===== src/rtl/cpu_pkg.sv =====
// Shared types and constants for the ID/EX operand path.
// Holds the zero-register index, default datapath width and the bypass source encoding.
package cpu_pkg;

    localparam int DATA_W = 64;
    localparam int CTRL_W = 8;
    localparam logic [4:0] XZR = 5'd31;

    typedef enum logic [1:0] {
        FWD_RF,
        FWD_WB,
        FWD_MEM,
        FWD_EX
    } fwd_sel_t;

endpackage


===== src/rtl/operand_bypass_mux.sv =====
// Picks one source operand from EX, MEM, WB or the regfile, youngest producer first.
// Combinational, zero latency; no flow control.
module operand_bypass_mux #(
    parameter int W = 64
) (
    input  logic [4:0]         src,
    input  logic [W-1:0]       rf_data,
    input  logic               ex_wr,
    input  logic [4:0]         ex_rd,
    input  logic [W-1:0]       ex_data,
    input  logic               mem_wr,
    input  logic [4:0]         mem_rd,
    input  logic [W-1:0]       mem_data,
    input  logic               wb_wr,
    input  logic [4:0]         wb_rd,
    input  logic [W-1:0]       wb_data,
    output logic [W-1:0]       operand,
    output cpu_pkg::fwd_sel_t  sel
);
    import cpu_pkg::*;

    always_comb begin
        operand = rf_data;
        sel     = FWD_RF;
        // XZR reads as zero from the regfile no matter who claims to write it
        if (src != XZR) begin
            if (ex_wr && ex_rd == src) begin
                operand = ex_data;
                sel     = FWD_EX;
            end else if (mem_wr && mem_rd == src) begin
                operand = mem_data;
                sel     = FWD_MEM;
            end else if (wb_wr && wb_rd == src) begin
                operand = wb_data;
                sel     = FWD_WB;
            end
        end
    end

endmodule


===== src/rtl/id_ex_operand_stage.sv =====
// Resolves ID operands with EX/MEM/WB bypass, detects load-use, and registers the ID/EX stage.
// Latency 1 cycle ID->ex_*; load-use raises stall_out for one cycle and inserts a bubble.
module id_ex_operand_stage #(
    parameter int DATA_W = 64,
    parameter int CTRL_W = 8
) (
    input  logic               clk,
    input  logic               reset_n,
    input  logic               id_valid,
    input  logic [4:0]         id_rn,
    input  logic [4:0]         id_rm,
    input  logic [4:0]         id_rd,
    input  logic               id_uses_rn,
    input  logic               id_uses_rm,
    input  logic               id_regwrite,
    input  logic               id_memread,
    input  logic [CTRL_W-1:0]  id_ctrl,
    input  logic [DATA_W-1:0]  id_imm,
    input  logic [DATA_W-1:0]  rf_data1,
    input  logic [DATA_W-1:0]  rf_data2,
    input  logic [DATA_W-1:0]  ex_alu_result,
    input  logic               mem_regwrite,
    input  logic [4:0]         mem_rd,
    input  logic [DATA_W-1:0]  mem_result,
    input  logic               wb_regwrite,
    input  logic [4:0]         wb_rd,
    input  logic [DATA_W-1:0]  wb_data,
    input  logic               flush,
    output logic               stall_out,
    output logic               ex_valid,
    output logic               ex_regwrite,
    output logic               ex_memread,
    output logic [4:0]         ex_rd,
    output logic [CTRL_W-1:0]  ex_ctrl,
    output logic [DATA_W-1:0]  ex_imm,
    output logic [DATA_W-1:0]  ex_opa,
    output logic [DATA_W-1:0]  ex_opb,
    output cpu_pkg::fwd_sel_t  fwd_sel_a,
    output cpu_pkg::fwd_sel_t  fwd_sel_b
);
    import cpu_pkg::*;

    logic              ex_wr;
    logic              load_use;
    logic              bubble;
    logic [DATA_W-1:0] opa;
    logic [DATA_W-1:0] opb;

    assign ex_wr = ex_valid & ex_regwrite;

    operand_bypass_mux #(.W(DATA_W)) u_bypass_a (
        .src      (id_rn),
        .rf_data  (rf_data1),
        .ex_wr    (ex_wr),
        .ex_rd    (ex_rd),
        .ex_data  (ex_alu_result),
        .mem_wr   (mem_regwrite),
        .mem_rd   (mem_rd),
        .mem_data (mem_result),
        .wb_wr    (wb_regwrite),
        .wb_rd    (wb_rd),
        .wb_data  (wb_data),
        .operand  (opa),
        .sel      (fwd_sel_a)
    );

    operand_bypass_mux #(.W(DATA_W)) u_bypass_b (
        .src      (id_rm),
        .rf_data  (rf_data2),
        .ex_wr    (ex_wr),
        .ex_rd    (ex_rd),
        .ex_data  (ex_alu_result),
        .mem_wr   (mem_regwrite),
        .mem_rd   (mem_rd),
        .mem_data (mem_result),
        .wb_wr    (wb_regwrite),
        .wb_rd    (wb_rd),
        .wb_data  (wb_data),
        .operand  (opb),
        .sel      (fwd_sel_b)
    );

    // Load data only exists from MEM onward, so a consumer right behind a load must wait one cycle
    assign load_use = id_valid & ex_valid & ex_memread & (ex_rd != XZR)
                    & ((id_uses_rn & (ex_rd == id_rn)) | (id_uses_rm & (ex_rd == id_rm)));
    assign stall_out = load_use & ~flush;
    assign bubble    = flush | load_use | ~id_valid;

    always_ff @(posedge clk) begin
        if (!reset_n || bubble) begin
            ex_valid    <= 1'b0;
            ex_regwrite <= 1'b0;
            ex_memread  <= 1'b0;
            ex_rd       <= '0;
            ex_ctrl     <= '0;
            ex_imm      <= '0;
            ex_opa      <= '0;
            ex_opb      <= '0;
        end else begin
            ex_valid    <= 1'b1;
            ex_regwrite <= id_regwrite;
            ex_memread  <= id_memread;
            ex_rd       <= id_rd;
            ex_ctrl     <= id_ctrl;
            ex_imm      <= id_imm;
            ex_opa      <= opa;
            ex_opb      <= opb;
        end
    end

endmodule


===== config.mk =====
export PLATFORM = ihp-sg13g2
export DESIGN_NAME = id_ex_operand_stage
export DESIGN_NICKNAME = d
export VERILOG_FILES = /design/src/rtl/cpu_pkg.sv /design/src/rtl/operand_bypass_mux.sv /design/src/rtl/id_ex_operand_stage.sv
export SDC_FILE = /design/constraint.sdc
export NUM_CORES = 1
export LEC_CHECK = 0
export ABC_AREA = 1
export BUFFER_PORTS_ARGS = -buffer_cell sg13g2_buf_2
export CAP_MARGIN = 20
export CORE_MARGIN = 20
export CORE_UTILIZATION = 54
export DETAILED_ROUTE_END_ITERATION = 10
export MAX_ROUTING_LAYER = Metal4
export PLACE_DENSITY = 0.93
export REMOVE_ABC_BUFFERS = 1
export SKIP_CTS_REPAIR_TIMING = 1
export SLEW_MARGIN = 15
export SYNTH_ARGS = -nofsm -noshare
export SYNTH_HDL_FRONTEND = slang
export SYNTH_SLANG_ARGS = --single-unit

===== constraint.sdc =====
create_clock -name clk -period 3.4 [get_ports clk]
set_input_delay 0.17 -clock clk [delete_from_list [all_inputs] [get_ports clk]]
set_output_delay 0.17 -clock clk [all_outputs]
set_load 0.01 [all_outputs]

==> results of run 1 <==
## kinds of logic (layout without fill, tap and decap cells)
kind of cell | Yosys count | after routing | synth area share
AO/OA/AOI/OAI | 335 | 335 | 0.144
other | 1 | 208 | 0.000309
XOR/XNOR | 20 | 20 | 0.0124
flip-flops | 208 | 208 | 0.434
buffers and inverters | 289 | 1039 | 0.104
AND/OR/NAND/NOR | 917 | 917 | 0.305
## per-stage QoR
step                      power (mW)  std cells  worst slack, ns
after floorplan                 3.71       1851            0.399
after global placement          4.01       2664             1.38
after detailed placement        4.04       2664             1.23
after CTS                       6.07       2697             1.14
after global routing            6.28       2727            0.786
final                           6.16       2727            0.878
## critical path, cell delays in order, from the launching register on
cell	delay, ns
dfrbpq_1	0.27
xnor2_1	0.15
nand3_1	0.17
nor2_2	0.12
nand2_1	0.09
nand2_1	0.10
nand2_1	0.17
nand2_1	0.15
buf_1	0.21
buf_1	0.23
buf_1	0.21
buf_1	0.20
buf_1	0.21
nor2b_1	0.08
## layout by cell type (no fill, tap or decap), types with 14 or more instances in the layout
| cell | synthesis | final |
|---|---|---|
| nand3_1 | 60 | 60 |
| nand2b_1 | 66 | 66 |
| nor2_1 | 181 | 181 |
| buf_1 | 34 | 173 |
| inv_1 | 158 | 158 |
| tiehi | 1 | 208 |
| a21oi_1 | 100 | 100 |
| dfrbpq_1 | 208 | 208 |
| o21ai_1 | 111 | 111 |
| a22oi_1 | 93 | 93 |
| buf_16 | 1 | 28 |
| a21oi_2 | 31 | 31 |
| nand2_2 | 21 | 21 |
| nor2b_1 | 80 | 80 |
| dlygate4sd3_1 | 0 | 30 |
| nand2_1 | 495 | 495 |
| xnor2_1 | 14 | 14 |
| buf_2 | 51 | 640 |
## how the worst max path moves through the flow
stage / to / slack [ns] / depth (start not counted)
floorplan: ex_opb[0]$_SDFF_PP0_ / 0.40 / 9
global placement: ex_opb[47]$_SDFF_PP0_ / 1.38 / 11
detailed placement: ex_imm[21]$_SDFF_PP0_ / 1.23 / 14
CTS: ex_imm[18]$_SDFF_PP0_ / 1.14 / 13
global route: ex_opa[63]$_SDFF_PP0_ / 0.79 / 13
finish: ex_imm[18]$_SDFF_PP0_ / 0.88 / 13
## layer usage
metal | up-vias | wire length (um) | share of wire | GRT usage
Metal1 | 7451 | - | - | -
Metal2 | 7668 | 43600 | 0.48 | 0.463
Metal3 | 1515 | 35400 | 0.39 | 0.248
Metal4 | 0 | 11600 | 0.13 | 0.0234
Metal5 | - | 0 | 0 | -
## flip-flops by register name, indices dropped and copies added, names as in the netlist
register     count
ex_opa          64
ex_rd            5
ex_ctrl          8
ex_memread       1
ex_regwrite      1
ex_valid         1
ex_opb          64
ex_imm          64
## final cells by class
cell class | instances | area, um^2
Multi-Input combinational cell | 1272 | 10800
Fill cell | 1760 | 10000
Tie cell | 208 | 1510
Sequential cell | 208 | 10200
Inverter | 163 | 911
Timing Repair Buffer | 843 | 7550
Clock buffer | 33 | 1390
## power groups by stage
stage                     clock network (mW)  logic [mW]  registers [mW]
final                                   2.09       0.664            3.41
after global routing                    2.16       0.709            3.41
after floorplan                            0       0.265            3.45
after CTS                               2.05       0.610            3.41
after global placement                     0       0.574            3.44
after detailed placement                   0       0.597            3.44
## cell usage after synthesis (2+ instances only)
master	instances
a21oi_1	100
a21oi_2	31
a22oi_1	93
and3_1	2
buf_1	34
buf_2	51
buf_4	19
buf_8	21
dfrbpq_1	208
inv_1	158
inv_4	4
nand2_1	495
nand2_2	21
nand2b_1	66
nand3_1	60
nor2_1	181
nor2_2	6
nor2b_1	80
nor3_1	3
o21ai_1	111
xnor2_1	14
xor2_1	6
==> metrics.txt, run 1 <==
clk slew on worst S/H paths 0.03 ns; worst hold path stage count 2; largest net degree at the start of global routing 9; # IOs 640; latest clock arrival within the worst-skew pair 0.31 ns; Core Region 0.0424 mm^2; GP Congestion 0.835; main area contributors after synthesis dfrbpq_1 (43%), nand2_1 (15%), nor2_1 (5.6%), a22oi_1 (4.3%), o21ai_1 (4.3%); Clock power frac 0.339; # rows 54; initial antenna violation count 0; drt first-iter violations 1759; Root Buffer Master buf_8; Layout area overhead 38.0%; PwrDens 190 mW/mm^2; global-route usage over all layers 0.245; post-synthesis sequential area ratio 0.434; R2R Path End ex_imm[18]$_SDFF_PP0_; synth warn 1; Switch Pwr 1.16 mW; post-synth top area share 0.434; vias in the first global route 15100; pins over their fanout limit 0; WS Path Type register to register; Post-Route Skew 0.00689 ns; CTS max path bufs 3; Tmin final 2.52 ns; Yosys reg bits 208; Overflow after GRT 0; post-DR vias/cell 6.10; final core utilization 0.763; die height 248 um; Max-slew headroom 0.785; Slew Limit Fails 0; final setup violating endpoints 0; Well Taps 0; area leader, netlist dfrbpq_1; TritonCTS Buffers 31; Hold EP ex_imm[2]$_SDFF_PP0_; Initial Utilization 0.553; DRC 0; P_int 5.00 mW; clk sink count 208; Final period util 0.742; average instance area after synthesis 13.3 um^2; Max H-tree Level 2; hold violation total from the final report 0; NumNets Final 3154; Peak Freq 0.396 GHz; worst hold slack 0.0185 ns; Min-Delay Path Class primary input to register; Post-DP Area 0.0305 mm^2; reg-to-reg startpoint ex_rd[0]$_SDFF_PP0_; DIE AREA 0.0617 mm^2; combinational power share 0.108; Worst Reg-to-Reg Cells 13; fin area 0.0324 mm^2; Cell Area, Synth 0.0235 mm^2; Crit path arrival time 2.70 ns; CP required 3.58 ns; Post-DRT Antenna Nets 0; Tightest Pin Transition 0.540 ns; # port buffers 639; timing startpoint of the critical path ex_rd[0]$_SDFF_PP0_; reg2reg setup slack 0.88 ns; Cell variety after synth 28; RSZ-0062 raised after global routing no; ys flop type dfrbpq_1; maxcap violations 0; WL/cell 33.2 um; drt pass-1 iters 7; status finished clean; Worst setup EP type register; antenna cell count 0; crit start category register; Post-Syn Instances 1770; CTS tree done; Peak supply drop 4.55 mV; routed wire length 90500 um; sequential power share 0.554; net switching fraction of the power 0.189; Post-DP HPWL 69700 um; Max Fanout on Critical Path 8; LEAKAGE 887 nW; share of post-route cells with drive strength above 1 0.271; Die Wd 248 um; first-pass GRT wire length 123000 um; Setup TNS Final 0 ns; HP Start id_imm[2]; DR vias 16600
Note: power is estimated with default switching activity, not from simulation.
==> inputs of run 2 (changes only) <==
--- a/config.mk
+++ b/config.mk
@@ -5,14 +5,14 @@
 export SDC_FILE = /design/constraint.sdc
 export NUM_CORES = 1
 export LEC_CHECK = 0
-export ABC_AREA = 1
+export ABC_AREA = 0
 export BUFFER_PORTS_ARGS = -buffer_cell sg13g2_buf_2
 export CAP_MARGIN = 20
 export CORE_MARGIN = 20
-export CORE_UTILIZATION = 54
+export CORE_UTILIZATION = 50
 export DETAILED_ROUTE_END_ITERATION = 10
 export MAX_ROUTING_LAYER = Metal4
-export PLACE_DENSITY = 0.93
+export PLACE_DENSITY = 0.87
 export REMOVE_ABC_BUFFERS = 1
 export SKIP_CTS_REPAIR_TIMING = 1
 export SLEW_MARGIN = 15
==> constraint.sdc (replaced) <==
create_clock -name clk -period 2.6 [get_ports clk]
set_input_delay 0.13 -clock clk [delete_from_list [all_inputs] [get_ports clk]]
set_output_delay 0.13 -clock clk [all_outputs]
set_load 0.01 [all_outputs]
==> metrics.txt, run 2 <==
Tmin final 2.11 ns; average instance area after synthesis 16.9 um^2 (+27%); Yosys reg bits 208 (unchanged); Layout area overhead 44.2%; Final period util 0.811; Fill cells 1843 (+4.7%); Post-Syn Instances 1359 (-23%); Overflow after GRT 0 (unchanged); Max Fanout on Critical Path 8 (unchanged); Max-slew headroom 0.734 (-0.0511); final setup violating endpoints 0 (unchanged); status finished clean; pins over their fanout limit 0 (unchanged); TritonCTS Buffers 31 (unchanged); Initial Utilization 0.516 (-0.0369); RSZ-0062 raised after global routing no; FF/Latch Area 0.0102 mm^2 (unchanged); CTS tree done; maxcap violations 0 (unchanged); PwrDens 244 mW/mm^2 (+28%); DRC 0 (unchanged); initial antenna violation count 0 (unchanged); first-pass GRT wire length 116000 um (-5.1%); area of the multi-input gates 0.0108 mm^2 (-0.20%); Peak Freq 0.474 GHz; Tightest Pin Transition 0.668 ns (+0.128 ns); # port buffers 639 (unchanged); fin area 0.0330 mm^2 (+2.1%); final core utilization 0.744 (-0.0189); Post-DP HPWL 70800 um (+1.5%); Cell Area, Synth 0.0229 mm^2 (-2.3%); Worst setup EP type output port; top flop regs ex_imm (64), ex_opa (64), ex_opb (64); routed wire length 90100 um (-0.43%); share of post-route cells with drive strength above 1 0.315 (+0.0448); Crit path arrival time 1.98 ns (-0.72 ns); vias in the first global route 14000 (-7.3%); Hold EP ex_opa[43]$_SDFF_PP0_; Slew Limit Fails 0 (unchanged); Post-Route Skew 0.00812 ns (+0.00123 ns); WL/cell 37.5 um (+13%); R2R Path End ex_opb[1]$_SDFF_PP0_; setup ws final 0.491 ns (-0.387 ns); Max H-tree Level 2 (unchanged); cells traversed along the worst timing path nand2_1, nor3_1, and2_1, buf_1, buf_1, a21oi_1, nor2_1, buf_2; most common cell after layout, fill and taps aside buf_2; latest clock arrival within the worst-skew pair 0.31 ns (about the same); antenna cell count 0 (unchanged); die height 254 um (+2.3%); crit start category register; DR vias 14900 (-10%); DIE AREA 0.0646 mm^2 (+4.6%); drt first-iter violations 1448 (-18%); area leader, netlist dfrbpq_1; Post-synth top cells dfrbpq_1 (208), o21ai_1 (164), a21oi_1 (133); Peak supply drop 6.98 mV (+53%); # rows 55 (+1.9%); most frequent cell after synthesis dfrbpq_1; worst hold slack 0.00846 ns (-0.0101 ns); Core Region 0.0444 mm^2 (+4.7%); # IOs 640 (unchanged); Post-DRT Antenna Nets 0 (unchanged); most frequent cells in the layout buf_2 (653), dfrbpq_1 (208), tiehi (208); CP max stage cell and2_1; post-DR vias/cell 6.22 (+1.9%); ys flop type dfrbpq_1; synth warn 1 (unchanged); WS Path Type register to output port; CP peak stage delay 0.31 ns (+0.04 ns); LEAKAGE 987 nW (+11%); global-route usage over all layers 0.224 (-0.0210); largest net degree at the start of global routing 9 (unchanged); reg2reg setup slack 0.67 ns (-0.21 ns); Pwr Total 8.05 mW (+31%); Min-Delay Path Class primary input to register; HP Start rf_data1[43]; Root Buffer Master buf_8; Worst Reg-to-Reg Cells 10 (-3); hold violation total from the final report 0 (unchanged); NumNets Final 2830 (-10%); timing startpoint of the critical path ex_valid$_DFF_P_; Die Wd 254 um (+2.3%); Well Taps 0 (unchanged); GP Congestion 0.831 (-0.53%); Post-DP Area 0.0300 mm^2 (-1.8%); post-synthesis sequential area ratio 0.445 (+0.0102); Cell variety after synth 30 (+7.1%); CTS max path bufs 3 (unchanged); clk slew on worst S/H paths 0.03 ns (about the same); worst hold path stage count 3 (+1); Critical Path Most Common Cell buf_1; main area contributors after synthesis dfrbpq_1 (44%), o21ai_1 (6.5%), nor4_2 (5.5%), a21oi_1 (5.3%), mux2_1 (5.1%); CP required 2.47 ns (-1.11 ns); reg-to-reg startpoint ex_rd[0]$_SDFF_PP0_; post-synth top area share 0.445 (+0.0102); clk sink count 208 (unchanged); dpl ws 0.659 ns (-0.569 ns); drt pass-1 iters 6 (-1)
==> run 2: changes by cell type in the layout (fill, tap and decap cells not counted), moves of 66 or more <==
cell | before | now
nor2b_1 | 80 | 0
inv_1 | 158 | 4
and2_1 | 1 | 86
a21o_1 | 0 | 66
dlygate4sd3_1 | 30 | 104
a22oi_1 | 93 | 2
nand2_1 | 495 | 69
==> run 2: worst max-delay path, delay by kind of cell (launching register included) <==
family          cells  cell delay (ns)
compound gates      1             0.07
buf+inv             3             0.60
flops               1             0.24
simple gates        4             0.77
==> run 2: worst max path at each step <==
stage,cells past startpoint,end
after floorplan,6,ex_valid$_DFF_P_
after global placement,9,ex_opb[4]$_SDFF_PP0_
after detailed placement,8,ex_opb[36]$_SDFF_PP0_
after CTS,8,fwd_sel_a[0]
after global routing,8,fwd_sel_a[0]
final,8,fwd_sel_a[0]
==> run 2: layer usage <==
layer	routed length [um]	GRT usage
Metal3	41400	0.271
Metal4	7590	0.0165
Metal2	41100	0.373
Metal5	0	-
==> run 2: cells by family after synthesis <==
family / after synthesis / synth area share
XOR/XNOR: 30 / 0.0190
AND/OR/NAND/NOR: 503 / 0.222
AO/OA/AOI/OAI: 403 / 0.179
multiplexers: 65 / 0.0515
other: 1 / 0.000317
flip-flops: 208 / 0.445
buffers and inverters: 149 / 0.0837
==> run 2: power by group <==
group          switching (mW)  internal (mW)
Clock                   0.989           1.70
Sequential             0.0222           4.44
Combinational           0.449          0.450
Total                    1.46           6.59
==> run 2: metrics by stage <==
stage,TNS (ns),cells
global route,0,2403
detailed placement,0,2266
global placement,0,2266
finish,0,2403
floorplan,-693.18,1422
CTS,0,2299
==> run 2: final cells by class <==
type	count	share of cell area
Multi-Input combinational cell	1001	0.327
Timing Repair Buffer	948	0.276
Tie cell	208	0.0457
Sequential cell	208	0.308
Clock buffer	33	0.0420
Inverter	5	0.000988
==> inputs of run 3 (changes only) <==
==> constraint.sdc (replaced) <==
create_clock -name clk -period 2 [get_ports clk]
set_input_delay 0.1 -clock clk [delete_from_list [all_inputs] [get_ports clk]]
set_output_delay 0.1 -clock clk [all_outputs]
set_load 0.01 [all_outputs]
==> metrics.txt, run 3 (synthesized netlist as in run 2, its figures left out) <==
cells traversed along the worst timing path xor2_1, nor3_2, a22oi_1, nand2b_1, nand4_1, buf_4, buf_1, buf_1, nor4_2; antenna cell count 0 (unchanged); routed wire length 94200 um (+4.5%); Worst setup EP type register; CP peak stage delay 0.25 ns (-0.06 ns); DIE AREA 0.0646 mm^2 (unchanged); CTS max path bufs 3 (unchanged); Max Fanout on Critical Path 8 (unchanged); crit start category register; TritonCTS Buffers 31 (unchanged); # IOs 640 (unchanged); pins over their fanout limit 0 (unchanged); hold violation total from the final report 0 (unchanged); Core Region 0.0444 mm^2 (unchanged); status finished clean; largest net degree at the start of global routing 9 (unchanged); Setup TNS Final 0 ns (unchanged); Final period util 0.925; die height 254 um (unchanged); Critical Path Most Common Cell buf_1; Max H-tree Level 2 (unchanged); Crit path arrival time 2.01 ns (+0.03 ns); Fill cells 1768 (-4.1%); CP bufs+invs 3 (unchanged); global-route usage over all layers 0.226 (+0.00159); RSZ-0062 raised after global routing no; Post-Route Skew 0.0150 ns (+0.00687 ns); Placed Cells 2276 (+0.44%); first-pass GRT wire length 117000 um (+0.83%); latest clock arrival within the worst-skew pair 0.31 ns (about the same); most common cell after layout, fill and taps aside buf_2; Overflow after GRT 0 (unchanged); Post-DRT Antenna Nets 0 (unchanged); Min-Delay Path Class primary input to register; Tmin final 1.85 ns; CP required 2.16 ns (-0.31 ns); Pwr Total 10.6 mW (+32%); final setup violating endpoints 0 (unchanged); maxcap violations 0 (unchanged); PwrDens 312 mW/mm^2 (+28%); Initial Utilization 0.516 (unchanged); Peak Freq 0.540 GHz; Peak supply drop 10.5 mV (+51%); Post-DP HPWL 70600 um (-0.15%); Die Wd 254 um (unchanged); # port buffers 639 (unchanged); GP Congestion 0.845 (+1.7%); share of post-route cells with drive strength above 1 0.310 (-0.00593); vias in the first global route 13900 (-0.34%); CP max stage cell dfrbpq_1; initial antenna violation count 0 (unchanged); post-DR vias/cell 6.37 (+2.5%); WS Path Type register to register; clk sink count 208 (unchanged); clk slew on worst S/H paths 0.03 ns (about the same); top cell family by delay on the critical path simple AND/OR/NAND/NOR gates; drt pass-1 iters 5 (-1); drt first-iter violations 1899 (+31%); Max-slew headroom 0.849 (+0.115); DR vias 15700 (+5.0%); top flop regs ex_imm (64), ex_opa (64), ex_opb (64); Tightest Pin Transition 0.379 ns (-0.289 ns); Layout area overhead 48.0%; CTS tree done; most frequent cells in the layout buf_2 (659), dfrbpq_1 (208), tiehi (208); Root Buffer Master buf_8; # rows 55 (unchanged); LEAKAGE 953 nW (-3.5%); DRC 0 (unchanged); Slew Limit Fails 0 (unchanged); worst hold slack 0.00942 ns (+0.000959 ns); NumNets Final 2889 (+2.1%); Layout Cells excl Fill 2462 (+2.5%); Well Taps 0 (unchanged); WL/cell 38.3 um (+2.0%)
==> run 3: changes by cell type in the layout (fill, tap and decap cells not counted), sizes merged <==
cell and change:
buf +10, dlygate4sd3 +49
==> run 3: path summary, 6_finish.rpt <==
check	start	to	slack [ns]	depth (start not counted)
worst max-delay path	ex_rd[1]$_SDFF_PP0_	ex_opb[40]$_SDFF_PP0_	0.15	9
worst min-delay path	rf_data2[25]	ex_opb[25]$_SDFF_PP0_	0.009	3
worst max register to register	ex_rd[1]$_SDFF_PP0_	ex_opb[40]$_SDFF_PP0_	0.15	9
worst min register to register	ex_regwrite$_SDFF_PP0_	ex_opb[62]$_SDFF_PP0_	0.68	5
==> run 3: area by class of cell <==
cell class	instances	area, um^2	share of cell area
repair buffers	1007	10000	0.295
flip-flops and latches	208	10200	0.300
multi-input cells	1001	10800	0.318
inverters	5	32.7	0.000963
tie cells	208	1510	0.0445
clock buffers	33	1390	0.0409
==> run 3: power breakdown <==
group / internal [mW] / switching, mW
clock: 2.21 / 1.34
sequential: 5.77 / 0.0326
combinational: 0.638 / 0.613
==> run 3: worst reg2reg max path: stages (launching register included) <==
cell      delay [ns]
dfrbpq_1        0.25
xor2_1          0.15
nor3_2          0.07
a22oi_1         0.11
nand2b_1        0.11
nand4_1         0.23
buf_4           0.18
buf_1           0.19
buf_1           0.23
nor4_2          0.19
==> run 3: stage by stage <==
stage / cell area [um^2] / worst slack (ns) / utilization
2_1_floorplan: 22500 / -4.57 / -
3_3_place_gp: 30000 / 0.303 / 0.676
3_5_place_dp: 30000 / 0.201 / 0.676
4_1_cts: 31400 / 0.177 / 0.708
5_1_grt: 33900 / 0.0294 / 0.764
6_report: 33900 / 0.149 / 0.764
==> run 3: layer usage <==
metal / GRT usage / up-vias / routed length [um]
Metal5: - / - / 0
Metal3: 0.268 / 1235 / 41300
Metal1: - / 6955 / -
Metal2: 0.383 / 7502 / 44400
Metal4: 0.0150 / 0 / 8540
